$ cat src/rtl/spi_slave.sv
// SPI mode-0 responder: synchronizes the initiator pins into clk, shifts words
// MSB-first in both directions and hands them to/from local logic.
module spi_slave #(
  parameter int                W_Data    = 8,
  parameter int                W_Counter = 4,
  parameter logic [W_Data-1:0] FILL      = {W_Data{1'b0}}
) (
  input  logic              clk,
  input  logic              rst,
  input  logic              spi_clk,
  input  logic              spi_cs_n,
  input  logic              MOSI_in,
  output logic              MISO_out,
  output logic              MISO_oe,
  input  logic [W_Data-1:0] data_to_transmit,
  input  logic              data_transmit_valid,
  output logic              transmit_ready,
  output logic [W_Data-1:0] data_in,
  output logic              data_in_valid,
  output logic              tx_underrun,
  output logic              busy
);

  localparam logic [W_Counter-1:0] LAST_BIT = W_Counter'(W_Data - 1);

  typedef enum logic {
    IDLE  = 1'b0,
    SHIFT = 1'b1
  } state_t;

  // [0],[1] synchronize; [2] holds the previous synchronized level
  logic [2:0]           sclk_sync_q;
  logic [2:0]           cs_sync_q;
  logic [1:0]           mosi_sync_q;
  logic [1:0]           settle_q;
  logic                 armed_q;

  state_t               state_q;
  logic [W_Counter-1:0] bit_cnt_q;
  logic [W_Data-1:0]    tx_shift_q;
  logic [W_Data-1:0]    rx_shift_q;
  logic [W_Data-1:0]    data_in_q;
  logic                 data_in_valid_q;
  logic                 tx_underrun_q;
  logic                 oe_q;
  logic                 busy_q;
  logic [W_Data-1:0]    buf_q;
  logic                 ready_q;

  logic                 sclk_rise;
  logic                 sclk_fall;
  logic                 cs_fall;
  logic                 cs_rise;
  logic                 mosi_bit;
  logic                 start_en;
  logic                 word_done;
  logic                 load_en;
  logic                 buf_wr;
  logic [W_Data-1:0]    load_word_d;

  always_comb begin
    sclk_rise   = sclk_sync_q[1] & ~sclk_sync_q[2];
    sclk_fall   = ~sclk_sync_q[1] & sclk_sync_q[2];
    cs_fall     = ~cs_sync_q[1] & cs_sync_q[2];
    cs_rise     = cs_sync_q[1] & ~cs_sync_q[2];
    mosi_bit    = mosi_sync_q[1];
    start_en    = (state_q == IDLE) && armed_q && cs_fall;
    word_done   = (state_q == SHIFT) && !cs_rise && sclk_rise && (bit_cnt_q == LAST_BIT);
    load_en     = start_en || word_done;
    buf_wr      = data_transmit_valid && ready_q;
    load_word_d = ready_q ? FILL : buf_q;
  end

  always_ff @(posedge clk) begin
    if (rst) begin
      sclk_sync_q <= 3'b000;
      cs_sync_q   <= 3'b111;
      mosi_sync_q <= 2'b00;
    end else begin
      sclk_sync_q <= {sclk_sync_q[1:0], spi_clk};
      cs_sync_q   <= {cs_sync_q[1:0], spi_cs_n};
      mosi_sync_q <= {mosi_sync_q[0], MOSI_in};
    end
  end

  // A cs_n fall is only honoured once the real pin has been seen high after
  // reset, so a chip select already low at reset release cannot start a word.
  always_ff @(posedge clk) begin
    if (rst) begin
      settle_q <= 2'd0;
      armed_q  <= 1'b0;
    end else begin
      if (settle_q != 2'd2) begin
        settle_q <= settle_q + 2'd1;
      end
      if ((settle_q == 2'd2) && cs_sync_q[1]) begin
        armed_q <= 1'b1;
      end
    end
  end

  // A write can only land on an empty buffer, and a load only empties a full one.
  always_ff @(posedge clk) begin
    if (rst) begin
      buf_q   <= {W_Data{1'b0}};
      ready_q <= 1'b1;
    end else if (buf_wr) begin
      buf_q   <= data_to_transmit;
      ready_q <= 1'b0;
    end else if (load_en && !ready_q) begin
      ready_q <= 1'b1;
    end
  end

  always_ff @(posedge clk) begin
    if (rst) begin
      state_q         <= IDLE;
      bit_cnt_q       <= {W_Counter{1'b0}};
      tx_shift_q      <= {W_Data{1'b0}};
      rx_shift_q      <= {W_Data{1'b0}};
      data_in_q       <= {W_Data{1'b0}};
      data_in_valid_q <= 1'b0;
      tx_underrun_q   <= 1'b0;
      oe_q            <= 1'b0;
      busy_q          <= 1'b0;
    end else begin
      data_in_valid_q <= 1'b0;
      tx_underrun_q   <= 1'b0;
      case (state_q)
        IDLE: begin
          if (start_en) begin
            tx_shift_q    <= load_word_d;
            tx_underrun_q <= ready_q;
            bit_cnt_q     <= {W_Counter{1'b0}};
            state_q       <= SHIFT;
            oe_q          <= 1'b1;
            busy_q        <= 1'b1;
          end
        end
        SHIFT: begin
          if (cs_rise) begin
            // tx_shift is cleared so MISO reads 0 while idle
            state_q    <= IDLE;
            bit_cnt_q  <= {W_Counter{1'b0}};
            tx_shift_q <= {W_Data{1'b0}};
            oe_q       <= 1'b0;
            busy_q     <= 1'b0;
          end else if (sclk_rise) begin
            rx_shift_q <= {rx_shift_q[W_Data-2:0], mosi_bit};
            if (bit_cnt_q == LAST_BIT) begin
              data_in_q       <= {rx_shift_q[W_Data-2:0], mosi_bit};
              data_in_valid_q <= 1'b1;
              bit_cnt_q       <= {W_Counter{1'b0}};
              tx_shift_q      <= load_word_d;
              tx_underrun_q   <= ready_q;
            end else begin
              bit_cnt_q <= bit_cnt_q + W_Counter'(1);
            end
          end else if (sclk_fall && (bit_cnt_q != {W_Counter{1'b0}})) begin
            tx_shift_q <= {tx_shift_q[W_Data-2:0], 1'b0};
          end
        end
        default: begin
          state_q <= IDLE;
          oe_q    <= 1'b0;
          busy_q  <= 1'b0;
        end
      endcase
    end
  end

  assign MISO_out       = tx_shift_q[W_Data-1];
  assign MISO_oe        = oe_q;
  assign busy           = busy_q;
  assign transmit_ready = ready_q;
  assign data_in        = data_in_q;
  assign data_in_valid  = data_in_valid_q;
  assign tx_underrun    = tx_underrun_q;

endmodule

$ cat config.mk
export PLATFORM = asap7
export DESIGN_NAME = spi_slave
export DESIGN_NICKNAME = d
export VERILOG_FILES = /design/src/rtl/spi_slave.sv
export SDC_FILE = /design/constraint.sdc
export NUM_CORES = 1
export LEC_CHECK = 0
export BUFFER_PORTS_ARGS = -buffer_cell BUFx2_ASAP7_75t_R
export CORE_MARGIN = 1
export CORE_UTILIZATION = 60
export CORNER = TC
export CTS_CLUSTER_DIAMETER = 30
export DETAILED_ROUTE_END_ITERATION = 10
export PLACE_DENSITY = 0.85
export SLEW_MARGIN = 20
export SYNTH_ARGS = -nofsm -noshare
export SYNTH_HDL_FRONTEND = slang
export SYNTH_SLANG_ARGS = --single-unit
export TNS_END_PERCENT = 100
$ cat constraint.sdc
# times in ps, capacitances in fF
create_clock -name clk -period 530 [get_ports clk]
set_input_delay 106 -clock clk [delete_from_list [all_inputs] [get_ports clk]]
set_output_delay 106 -clock clk [all_outputs]
set_load 5 [all_outputs]
[After elaboration in Yosys (flattened, before gate mapping)]
Index checks and enable logic that the tools add are counted.
Storage, ports and cells
  logic and storage cells: 82
  output and inout bits: 14
  register bits: 51
Cells by class
  bitwise operators: 11
  equality and inequality tests: 8
  add/subtract/negate cells: 2
  mux-type cells: 26
  reductions and logical operators: 20
Operators by type and width (count)
  $mux W8: 6
  $mux W4: 4
  $pmux W8 S2: 1
  $mux W1: 11
  $logic_and A1 B1 Y1: 9
  $pmux W4 S2: 1
  $not A1 Y1: 7
  $pmux W1 S2: 3
  $reduce_and A3 Y1: 2
  $add A4 B1 Y4 const B: 1
  $and A1 B1 Y1: 4
  $eq A4 B3 Y1 const B: 1
  $ne A2 B2 Y1 const B: 2
  $ne A4 B1 Y1 const B: 1
  $ne A4 B2 Y1 const B: 1
  $reduce_and A2 Y1: 2
  $reduce_and A4 Y1: 1
  $reduce_bool A4 Y1: 1
  $reduce_or A4 Y1: 1
  $ne A3 B1 Y1 const B: 1
  $add A2 B1 Y2 const B: 1
  $eq A2 B2 Y1 const B: 1
  $logic_not A1 Y1: 2
  $ne A2 B1 Y1 const B: 1
  2 further kinds: 2

[Longest topological paths before layout]
Gate-level depths: netlist of the first run.
  depth in word-level cells: 10
  mapped depth: 8
  depth with buffers taken out: 5

[Worst setup path before layout of the first run]
OpenSTA, ideal clock, no wires.
  path type: register -> register
  start point: register bit_cnt_q[0]
  end point: register tx_shift_q[0]
  cell stages (with the launch flop): 9
  period minus slack after synthesis: 291.3 ps
  arrival time: 269.7 ps
  path slack: 238.7 ps
  path through: DFFHQNx1 BUFx6f OR3x1 OR4x1 AO32x1 BUFx6f BUFx6f OR3x1 AOI21x1
On the way
  cells in the longest elaborated chain, start to end: 4
RTL lines
  start, declared: line 39  | logic [W_Counter-1:0] bit_cnt_q;
  start signal, assigned: line 118  | bit_cnt_q <= {W_Counter{1'b0}};
  start signal, assigned: line 134  | bit_cnt_q <= {W_Counter{1'b0}};
  start signal, assigned: line 144  | bit_cnt_q <= {W_Counter{1'b0}};
  $reduce_bool A4 Y1: line 159  | end else if (sclk_fall && (bit_cnt_q != {W_Counter{1'b0}})) begin
  $logic_and A1 B1 Y1: line 159
  $ne A4 B1 Y1 (no source line)
  $reduce_and A3 Y1 (no source line) *
  end signal, assigned: line 145  | tx_shift_q <= {W_Data{1'b0}};
  end signal, assigned: line 154  | tx_shift_q <= load_word_d;
  end signal, assigned: line 160  | tx_shift_q <= {tx_shift_q[W_Data-2:0], 1'b0};
  end, declared: line 40  | logic [W_Data-1:0] tx_shift_q;
Every way passes the cells marked *; elsewhere a longest branch is shown, timed or not.
A chain may end at the register's enable or synchronous reset.

[Final worst setup path of the first run]
Same ends and word-level chain as after synthesis.

==> qor.yml, run 1 <==
status:
  status: "complete, no violations"
drt:
  drcViolationCount: 0
  drt-total-wl_um: 400
  ant_nets: 0
  post_drt_wl_per_cell_um: 1.39
  dr.first_iter.drc_count: 36
  viasPerCell: 6.23
  first_pass_iters: 4
  route.vias.total: 1795
floorplanning:
  fp.coreArea_um2: 47.4
  die_y_um: 9.06
  rows: 25
  die_w_um: 9.06
  dieArea_um2: 82.0
  initial_core_util_pct: 63.1
  io_pins: 28
logic_synthesis:
  ys_seq_elements: 51
  synth-simple-area-share_pct: 18.7
  synthAdderAreaFrac_pct: 0
  synthCells: 214
  ys_seq_area_share_pct: 49.8
  synth-compound-area-share_pct: 22.8
  synthDistinctLibCells: 24
  syn_area_um2: 29.9
  syn-mean-instance-area_um2: 0.140
  synth_xor_area_share_pct: 0.537
  synth_comb_area_leader: "compound AO/OA/AOI/OAI gates"
  syn-num-nets: 228
  yosys_warnings: 1
clock_tree:
  cts_hold_buf: 0
  cts_root_buf: "BUFx2"
  cts_tree: "built"
  htree_levels: 2
  cts_resized: 0
  postCtsSetupRepairBufs: 0
  clock_path_buffers: 2
  clk_latency_ps: 56
  path_clk_slew_ps: 44
  cts_buffers: 5
  cts.sinks: 51
sta:
  maxSlewHeadroom_pct: 57.1
  finalHoldViolations: 0
  worst_pin_slew_ps: 137
  period_share_pct: 62.6
  slew_violations: 0
  setup_viol: 0
  timing.hold.ws_ps: 44.6
  finalSetupTns_ps: 0
  rsz0062_at_grt: "no"
  clock.fmax_mhz: 3010
  fin_worst_skew_ps: 6.23
  fin_crit_ps: 332
critical_path:
  cp-start-kind: "register"
  endpoint_kind: "register"
  worstPathArrival_ps: 372
  path_class: "register to register"
  cp_max_fo: 16
  crit_required_ps: 570
power:
  clockPowerShare_pct: 27.8
  p_seq_share_pct: 62.7
  power_density_nw_per_um2: 5920
  ir_drop_uv: 1350
  internal_power_uw: 150
  swShare_pct: 23.7
  combPwrFrac_pct: 9.5
  switching_power_uw: 46.6
  p_total_uw: 196
  power_leakage_uw: 0.0295
worst_hold_path:
  min_path_type: "register to register"
final_layout:
  nets: 251
  antenna_cells: 0
  layout.cells.non_filler: 288
  syn_to_final_growth_pct: 10.9
  drive_gt1_share_pct: 34.0
global_routing:
  grt_max_degree: 43
  grt_pass1_vias: 1715
  grt_remaining_overflow: 0
  track_usage_pct: 6.55
  grt_pass1_wl_um: 689
flow_run:
  cap_violations: 0
placement:
  place.gp.congestion: 0.492
  place_inst: 278
  io_buffers: 27
  dp_hpwl_um: 283
power groups by stage:
stage | combinational (uW) | sequential [uW] | clock, uW
floorplan | 16.0 | 128 | 0
global placement | 17.9 | 128 | 0
detailed placement | 18.0 | 128 | 0
CTS | 18.1 | 123 | 55.2
global route | 19.5 | 123 | 57.7
finish | 18.6 | 123 | 54.5
worst paths after layout:
check / end / cells after the start / start / slack, ps
min: cs_sync_q[1]$_SDFF_PP1_ / 1 / cs_sync_q[0]$_SDFF_PP1_ / 45
min reg2reg: cs_sync_q[1]$_SDFF_PP1_ / 1 / cs_sync_q[0]$_SDFF_PP1_ / 45
max reg2reg: tx_shift_q[0]$_SDFFE_PP0P_ / 5 / bit_cnt_q[0]$_SDFFE_PP0P_ / 198
max: tx_shift_q[0]$_SDFFE_PP0P_ / 5 / bit_cnt_q[0]$_SDFFE_PP0P_ / 198
state kept, by name, indices dropped and copies added (netlist names):
signal / count
sclk_sync_q: 3
busy: 1
tx_shift_q: 8
tx_underrun: 1
settle_q: 2
cs_sync_q: 3
mosi_sync_q: 2
transmit_ready: 1
buf_q: 8
state_q: 1
data_in_valid: 1
rx_shift_q: 7
data_in: 8
bit_cnt_q: 4
armed_q: 1
metrics by stage:
stage               setup slack (ps)  utilization (%)  area [um2]
detailed placement               180             67.8        32.1
global route                     190             69.9        33.1
finish                           198             69.9        33.1
floorplan                        239                -        29.9
CTS                              199             69.3        32.8
global placement                 181             67.8        32.1
layout make-up:
type | instances | area [um2]
clock buffers | 8 | 0.714
fillers | 241 | 14.2
inverters | 29 | 1.27
multi-input cells | 121 | 12.6
flip-flops and latches | 51 | 14.9
well taps | 50 | 1.46
repair buffers | 29 | 2.26
layer usage:
layer / wire length, um / vias up / share of wire [%] / GRT usage [%]
M3: 187 / 92 / 47 / 12.3
M7: 0 / - / 0 / 0
M4: 39 / 17 / 9.8 / 3.00
M2: 157 / 922 / 39 / 14.2
M5: 15 / 0 / 3.8 / 2.65
M1: - / 764 / - / -
M6: 0 / 0 / 0 / 0
Yosys cell counts, drive strengths merged:
cell type	number	area share, %
DFFHQN	51	50
NAND2	36	11
OA211	32	12
INV	29	4.2
BUF	13	4.0
OAI22	7	3.4
AND2	6	1.8
OR3	6	1.8
AOI21	5	2.0
NOR2	5	1.5
OAI21	5	2.0
AND3	3	0.88
AO21	3	0.88
OR2	3	0.88
OR4	3	1.1
AO32	2	0.78
AND4	1	0.34
AO22	1	0.44
AOI211	1	0.59
OA21	1	0.34
XOR2	1	0.54
cells by family after synthesis:
logic type	count (synthesis)
xor gates and xnor gates	1
buffers and inverters	42
and+or+nand+nor	63
AOI/OAI and AO/OA	57
DFF	51
cell usage in the layout (no fill, tap or decap):
master / synthesis / layout
AND2x2: 6 / 6
AND3x1: 3 / 3
AND4x1: 1 / 1
AO21x1: 3 / 3
AO22x1: 1 / 1
AO32x1: 2 / 2
AOI211x1: 1 / 1
AOI21x1: 5 / 5
BUFx10: 0 / 1
BUFx2: 9 / 34
BUFx6f: 3 / 2
DFFHQNx1: 51 / 51
INVx1: 29 / 29
NAND2x1: 36 / 36
NOR2x1: 5 / 5
OA211x2: 32 / 32
OA21x2: 1 / 1
OAI21x1: 5 / 5
OAI22x1: 7 / 7
OR2x2: 3 / 3
OR3x1: 6 / 6
OR4x1: 2 / 2
OR4x2: 1 / 1
XOR2x2: 1 / 1
critical path, stage by stage (launching register included):
cell and delay (ps):
DFFHQNx1 84, OR3x1 42, OR4x1 50, AO32x1 78, OR3x1 47, AOI21x1 13
No activity file was read; power rests on OpenSTA's default activity.
==> inputs of run 2 (changes only) <==
--- a/config.mk
+++ b/config.mk
@@ -7,11 +7,11 @@
 export LEC_CHECK = 0
 export BUFFER_PORTS_ARGS = -buffer_cell BUFx2_ASAP7_75t_R
 export CORE_MARGIN = 1
-export CORE_UTILIZATION = 60
+export CORE_UTILIZATION = 52
 export CORNER = TC
 export CTS_CLUSTER_DIAMETER = 30
 export DETAILED_ROUTE_END_ITERATION = 10
-export PLACE_DENSITY = 0.85
+export PLACE_DENSITY = 0.79
 export SLEW_MARGIN = 20
 export SYNTH_ARGS = -nofsm -noshare
 export SYNTH_HDL_FRONTEND = slang
==> constraint.sdc (replaced) <==
# times in ps, capacitances in fF
create_clock -name clk -period 270 [get_ports clk]
set_input_delay 54 -clock clk [delete_from_list [all_inputs] [get_ports clk]]
set_output_delay 54 -clock clk [all_outputs]
set_load 5 [all_outputs]
==> qor.yml, run 2 (synthesized netlist as in run 1, its figures left out) <==
floorplanning:
  dieArea_um2: 91.8
  fp.coreArea_um2: 54.7
  die_w_um: 9.58
  initial_core_util_pct: 54.6
  rows: 27
  io_pins: 28
  die_y_um: 9.58
drt:
  post_drt_wl_per_cell_um: 1.35
  viasPerCell: 6.02
  dr.first_iter.drc_count: 46
  drcViolationCount: 0
  first_pass_iters: 2
  ant_nets: 0
  drt-total-wl_um: 405
  route.vias.total: 1812
critical_path:
  cp_num_buf_inv: 1
  crit_required_ps: 316
  endpoint_kind: "register"
  path_class: "register to register"
  cp_slowest_cell: "DFFHQNx1"
  critPathLaunch: "bit_cnt_q[0]$_SDFFE_PP0P_"
  worstPathCellList: "OR3x1, OR4x1, AO32x1, BUFx6f, NAND2x1, OA211x2"
  critPathTopFamily: "simple AND/OR/NAND/NOR gates"
  worstPathArrival_ps: 304
  worstReg2RegStart: "bit_cnt_q[0]$_SDFFE_PP0P_"
  cp-start-kind: "register"
  slowest_delay_ps: 66
  cp_max_fo: 15
power:
  power_leakage_uw: 0.0311
  clockPowerShare_pct: 25.4
  ir_drop_uv: 2300
  power_density_nw_per_um2: 11000
  swShare_pct: 25.5
  p_seq_share_pct: 64.5
  internal_power_uw: 278
  p_total_uw: 374
  switching_power_uw: 95.5
  combPwrFrac_pct: 10.0
final_layout:
  post-route-util_pct: 62.0
  syn_to_final_growth_pct: 13.5
  drive_gt1_share_pct: 36.4
  nets: 260
  final_cell_mix: "DFFHQNx1 (51), NAND2x1 (36), BUFx2 (33)"
  final_common_cell: "DFFHQNx1"
  antenna_cells: 0
clock_tree:
  cts_tree: "built"
  cts_root_buf: "BUFx2"
  htree_levels: 2
  clock_path_buffers: 2
  cts_buffers: 5
  cts.sinks: 51
  cts_hold_buf: 0
  postCtsSetupRepairBufs: 0
  path_clk_slew_ps: 46
  cts_resized: 0
  clk_latency_ps: 58
sta:
  worst_pin_slew_ps: 140
  maxSlewHeadroom_pct: 56.2
  setup_viol: 0
  fin_ws_ps: 12.2
  finalHoldViolations: 0
  slew_violations: 0
  fin_crit_ps: 258
  timing.hold.ws_ps: 7.08
  clock.fmax_mhz: 3880
  rsz0062_at_grt: "no"
  fin_worst_skew_ps: 6.92
  period_share_pct: 95.5
worst_hold_path:
  min-delay-start: "MOSI_in"
  min_path_type: "input port to register"
global_routing:
  track_usage_pct: 6.17
  grt_max_degree: 25
  grt_remaining_overflow: 0
  grt_pass1_wl_um: 721
  grt_pass1_vias: 1758
placement:
  post-place-ws_ps: 18.5
  place.gp.congestion: 0.503
  io_buffers: 27
  dp_hpwl_um: 300
flow_run:
  cap_violations: 0
status:
  status: "complete, no violations"
==> run 2: changes by cell type in the layout (fill, tap and decap cells not counted), sizes merged <==
cell  previous run  this run
INV             29        31
BUF             37        44
==> run 2: power groups by stage <==
stage / combinational, uW / sequential, uW / clock, uW
after floorplan: 31.8 / 251 / 0
after global placement: 37.1 / 252 / 0
after detailed placement: 37.6 / 252 / 0
after CTS: 37.7 / 241 / 96.7
after global routing: 39.7 / 242 / 103
final: 37.5 / 241 / 95.1
==> run 2: metrics by stage <==
step | TNS, ps | area [um2] | instances
floorplan | -22.5 | 30.0 | 214
global placement | 0 | 33.3 | 293
detailed placement | 0 | 33.3 | 293
CTS | 0 | 33.9 | 301
finish | 0 | 33.9 | 301
global route | 0 | 33.9 | 301
==> run 2: worst paths after layout <==
check,end,slack [ps],cells after the start
worst max-delay path,tx_shift_q[6]$_SDFFE_PP0P_,12,6
worst min-delay path,mosi_sync_q[0]$_SDFF_PP0_,7,2
worst max register to register,tx_shift_q[6]$_SDFFE_PP0P_,12,6
worst min register to register,cs_sync_q[1]$_SDFF_PP1_,45,1
==> run 2: final cells by class <==
cell class                 instances  area (um2)
inverter                          29        1.27
sequential                        51        14.9
clock buffer                       6       0.437
fill                             271        20.8
timing repair buffer              38        3.05
clock inverter                     2       0.146
multi-input combinational        121        12.6
tap                               54        1.57
==> run 2: metal layers <==
metal | vias to the layer above | GRT usage (%) | routed length (um)
M7 | - | 0 | 0
M6 | 0 | 0 | 0
M5 | 0 | 3.00 | 19
M4 | 22 | 2.60 | 29
M3 | 63 | 11.6 | 187
M2 | 945 | 13.2 | 168
M1 | 782 | - | -
==> inputs of run 3 (changes only) <==
--- a/config.mk
+++ b/config.mk
@@ -7,11 +7,11 @@
 export LEC_CHECK = 0
 export BUFFER_PORTS_ARGS = -buffer_cell BUFx2_ASAP7_75t_R
 export CORE_MARGIN = 1
-export CORE_UTILIZATION = 52
+export CORE_UTILIZATION = 60
 export CORNER = TC
 export CTS_CLUSTER_DIAMETER = 30
 export DETAILED_ROUTE_END_ITERATION = 10
-export PLACE_DENSITY = 0.79
+export PLACE_DENSITY = 0.85
 export SLEW_MARGIN = 20
 export SYNTH_ARGS = -nofsm -noshare
 export SYNTH_HDL_FRONTEND = slang
==> constraint.sdc (replaced) <==
# times in ps, capacitances in fF
create_clock -name clk -period 325 [get_ports clk]
set_input_delay 65 -clock clk [delete_from_list [all_inputs] [get_ports clk]]
set_output_delay 65 -clock clk [all_outputs]
set_load 5 [all_outputs]
==> qor.yml, run 3 (synthesized netlist as in run 1, its figures left out) <==
drt:
  drcViolationCount: 0
  route.vias.total: 1827
  post_drt_wl_per_cell_um: 1.45
  dr.first_iter.drc_count: 45
  drt-total-wl_um: 421
  ant_nets: 0
  first_pass_iters: 2
  viasPerCell: 6.30
clock_tree:
  cts.sinks: 51
  postCtsSetupRepairBufs: 0
  cts_root_buf: "BUFx2"
  cts_hold_buf: 0
  cts_resized: 0
  clk_latency_ps: 57
  htree_levels: 2
  cts_tree: "built"
  clock_path_buffers: 2
  path_clk_slew_ps: 42
  cts_buffers: 5
sta:
  finalHoldViolations: 0
  period_share_pct: 90.0
  finalSetupTns_ps: 0
  clock.fmax_mhz: 3420
  setup_viol: 0
  worst_pin_slew_ps: 139
  slew_violations: 0
  maxSlewHeadroom_pct: 56.5
  fin_crit_ps: 293
  fin_worst_skew_ps: 5.96
  rsz0062_at_grt: "no"
  fin_ws_ps: 32.3
global_routing:
  track_usage_pct: 6.81
  grt_max_degree: 23
  grt_pass1_vias: 1712
  grt_pass1_wl_um: 704
  grt_remaining_overflow: 0
floorplanning:
  die_y_um: 9.06
  die_w_um: 9.06
  initial_core_util_pct: 63.1
  rows: 25
  fp.coreArea_um2: 47.4
  dieArea_um2: 82.0
  io_pins: 28
final_layout:
  multi_input_area_um2: 12.6
  final_cell_mix: "DFFHQNx1 (51), NAND2x1 (36), BUFx2 (34)"
  nets: 253
  nFillCells: 264
  antenna_cells: 0
  syn_to_final_growth_pct: 11.1
  drive_gt1_share_pct: 34.6
  final_common_cell: "DFFHQNx1"
  regArea_um2: 14.9
  post-route-util_pct: 70.1
  fin_area_um2: 33.2
critical_path:
  cp-start-kind: "register"
  cp_max_fo: 15
  endpoint_kind: "register"
  path_class: "register to register"
  worstPathArrival_ps: 337
  crit_required_ps: 369
power:
  ir_drop_uv: 2190
  power_leakage_uw: 0.0297
  swShare_pct: 24.1
  switching_power_uw: 77.5
  clockPowerShare_pct: 28.1
  p_seq_share_pct: 62.5
  combPwrFrac_pct: 9.4
  internal_power_uw: 244
  power_density_nw_per_um2: 9680
placement:
  place.gp.congestion: 0.492
  post_dp_cell_area_um2: 32.5
  post-place-ws_ps: 39.7
  io_buffers: 27
  dp_hpwl_um: 307
worst_hold_path:
  min_path_type: "input port to register"
status:
  status: "complete, no violations"
flow_run:
  cap_violations: 0
-- run 3: cell types whose count changed in the layout (fill, tap and decap cells not counted), sizes merged --
| cell | change |
|---|---|
| INV | -2 |
| BUF | -5 |
-- run 3: critical path: stages (launching register included) --
cell	delay, ps
DFFHQNx1	73
OR3x1	39
OR4x1	50
AO32x1	38
BUFx3	33
NAND2x1	16
OA211x2	28
-- run 3: layout make-up --
cell class | instances | area share (%)
tap | 50 | 4.39
multi-input combinational | 121 | 37.9
sequential | 51 | 44.8
clock buffer | 8 | 2.15
timing repair buffer | 31 | 6.98
inverter | 29 | 3.82
-- run 3: power groups by stage --
stage	clock network [uW]	registers (uW)	logic (uW)
floorplan	0	209	26.0
global placement	0	209	29.8
detailed placement	0	209	30.2
CTS	90.1	201	30.3
global route	94.8	201	31.7
finish	90.3	201	30.3
-- run 3: metal layers --
metal	share of wire [%]	wire length [um]	global-route usage, %	vias up
M1	-	-	-	768
M2	39	166	14.4	966
M3	49	207	13.5	73
M4	8.1	34	3.05	20
M5	2.9	12	2.22	0
M6	0	0	0	0
M7	0	0	0	-
-- run 3: path summary, 6_finish.rpt --
path	start	end	depth (start not counted)	slack, ps
worst min-delay path	MOSI_in	mosi_sync_q[0]$_SDFF_PP0_	2	20
worst max-delay path	bit_cnt_q[1]$_SDFFE_PP0P_	tx_shift_q[7]$_SDFFE_PP0P_	6	32
worst max register to register	bit_cnt_q[1]$_SDFFE_PP0P_	tx_shift_q[7]$_SDFFE_PP0P_	6	32
worst min register to register	cs_sync_q[0]$_SDFF_PP1_	cs_sync_q[1]$_SDFF_PP1_	1	45
-- run 3: stage by stage --
step | std cells | total power (uW) | hold slack, ps
after floorplan | 214 | 235 | 45.7
after global placement | 282 | 239 | 46.3
after detailed placement | 282 | 240 | 46.5
after CTS | 290 | 321 | 19.3
after global routing | 290 | 328 | 15.8
final | 290 | 321 | 19.9
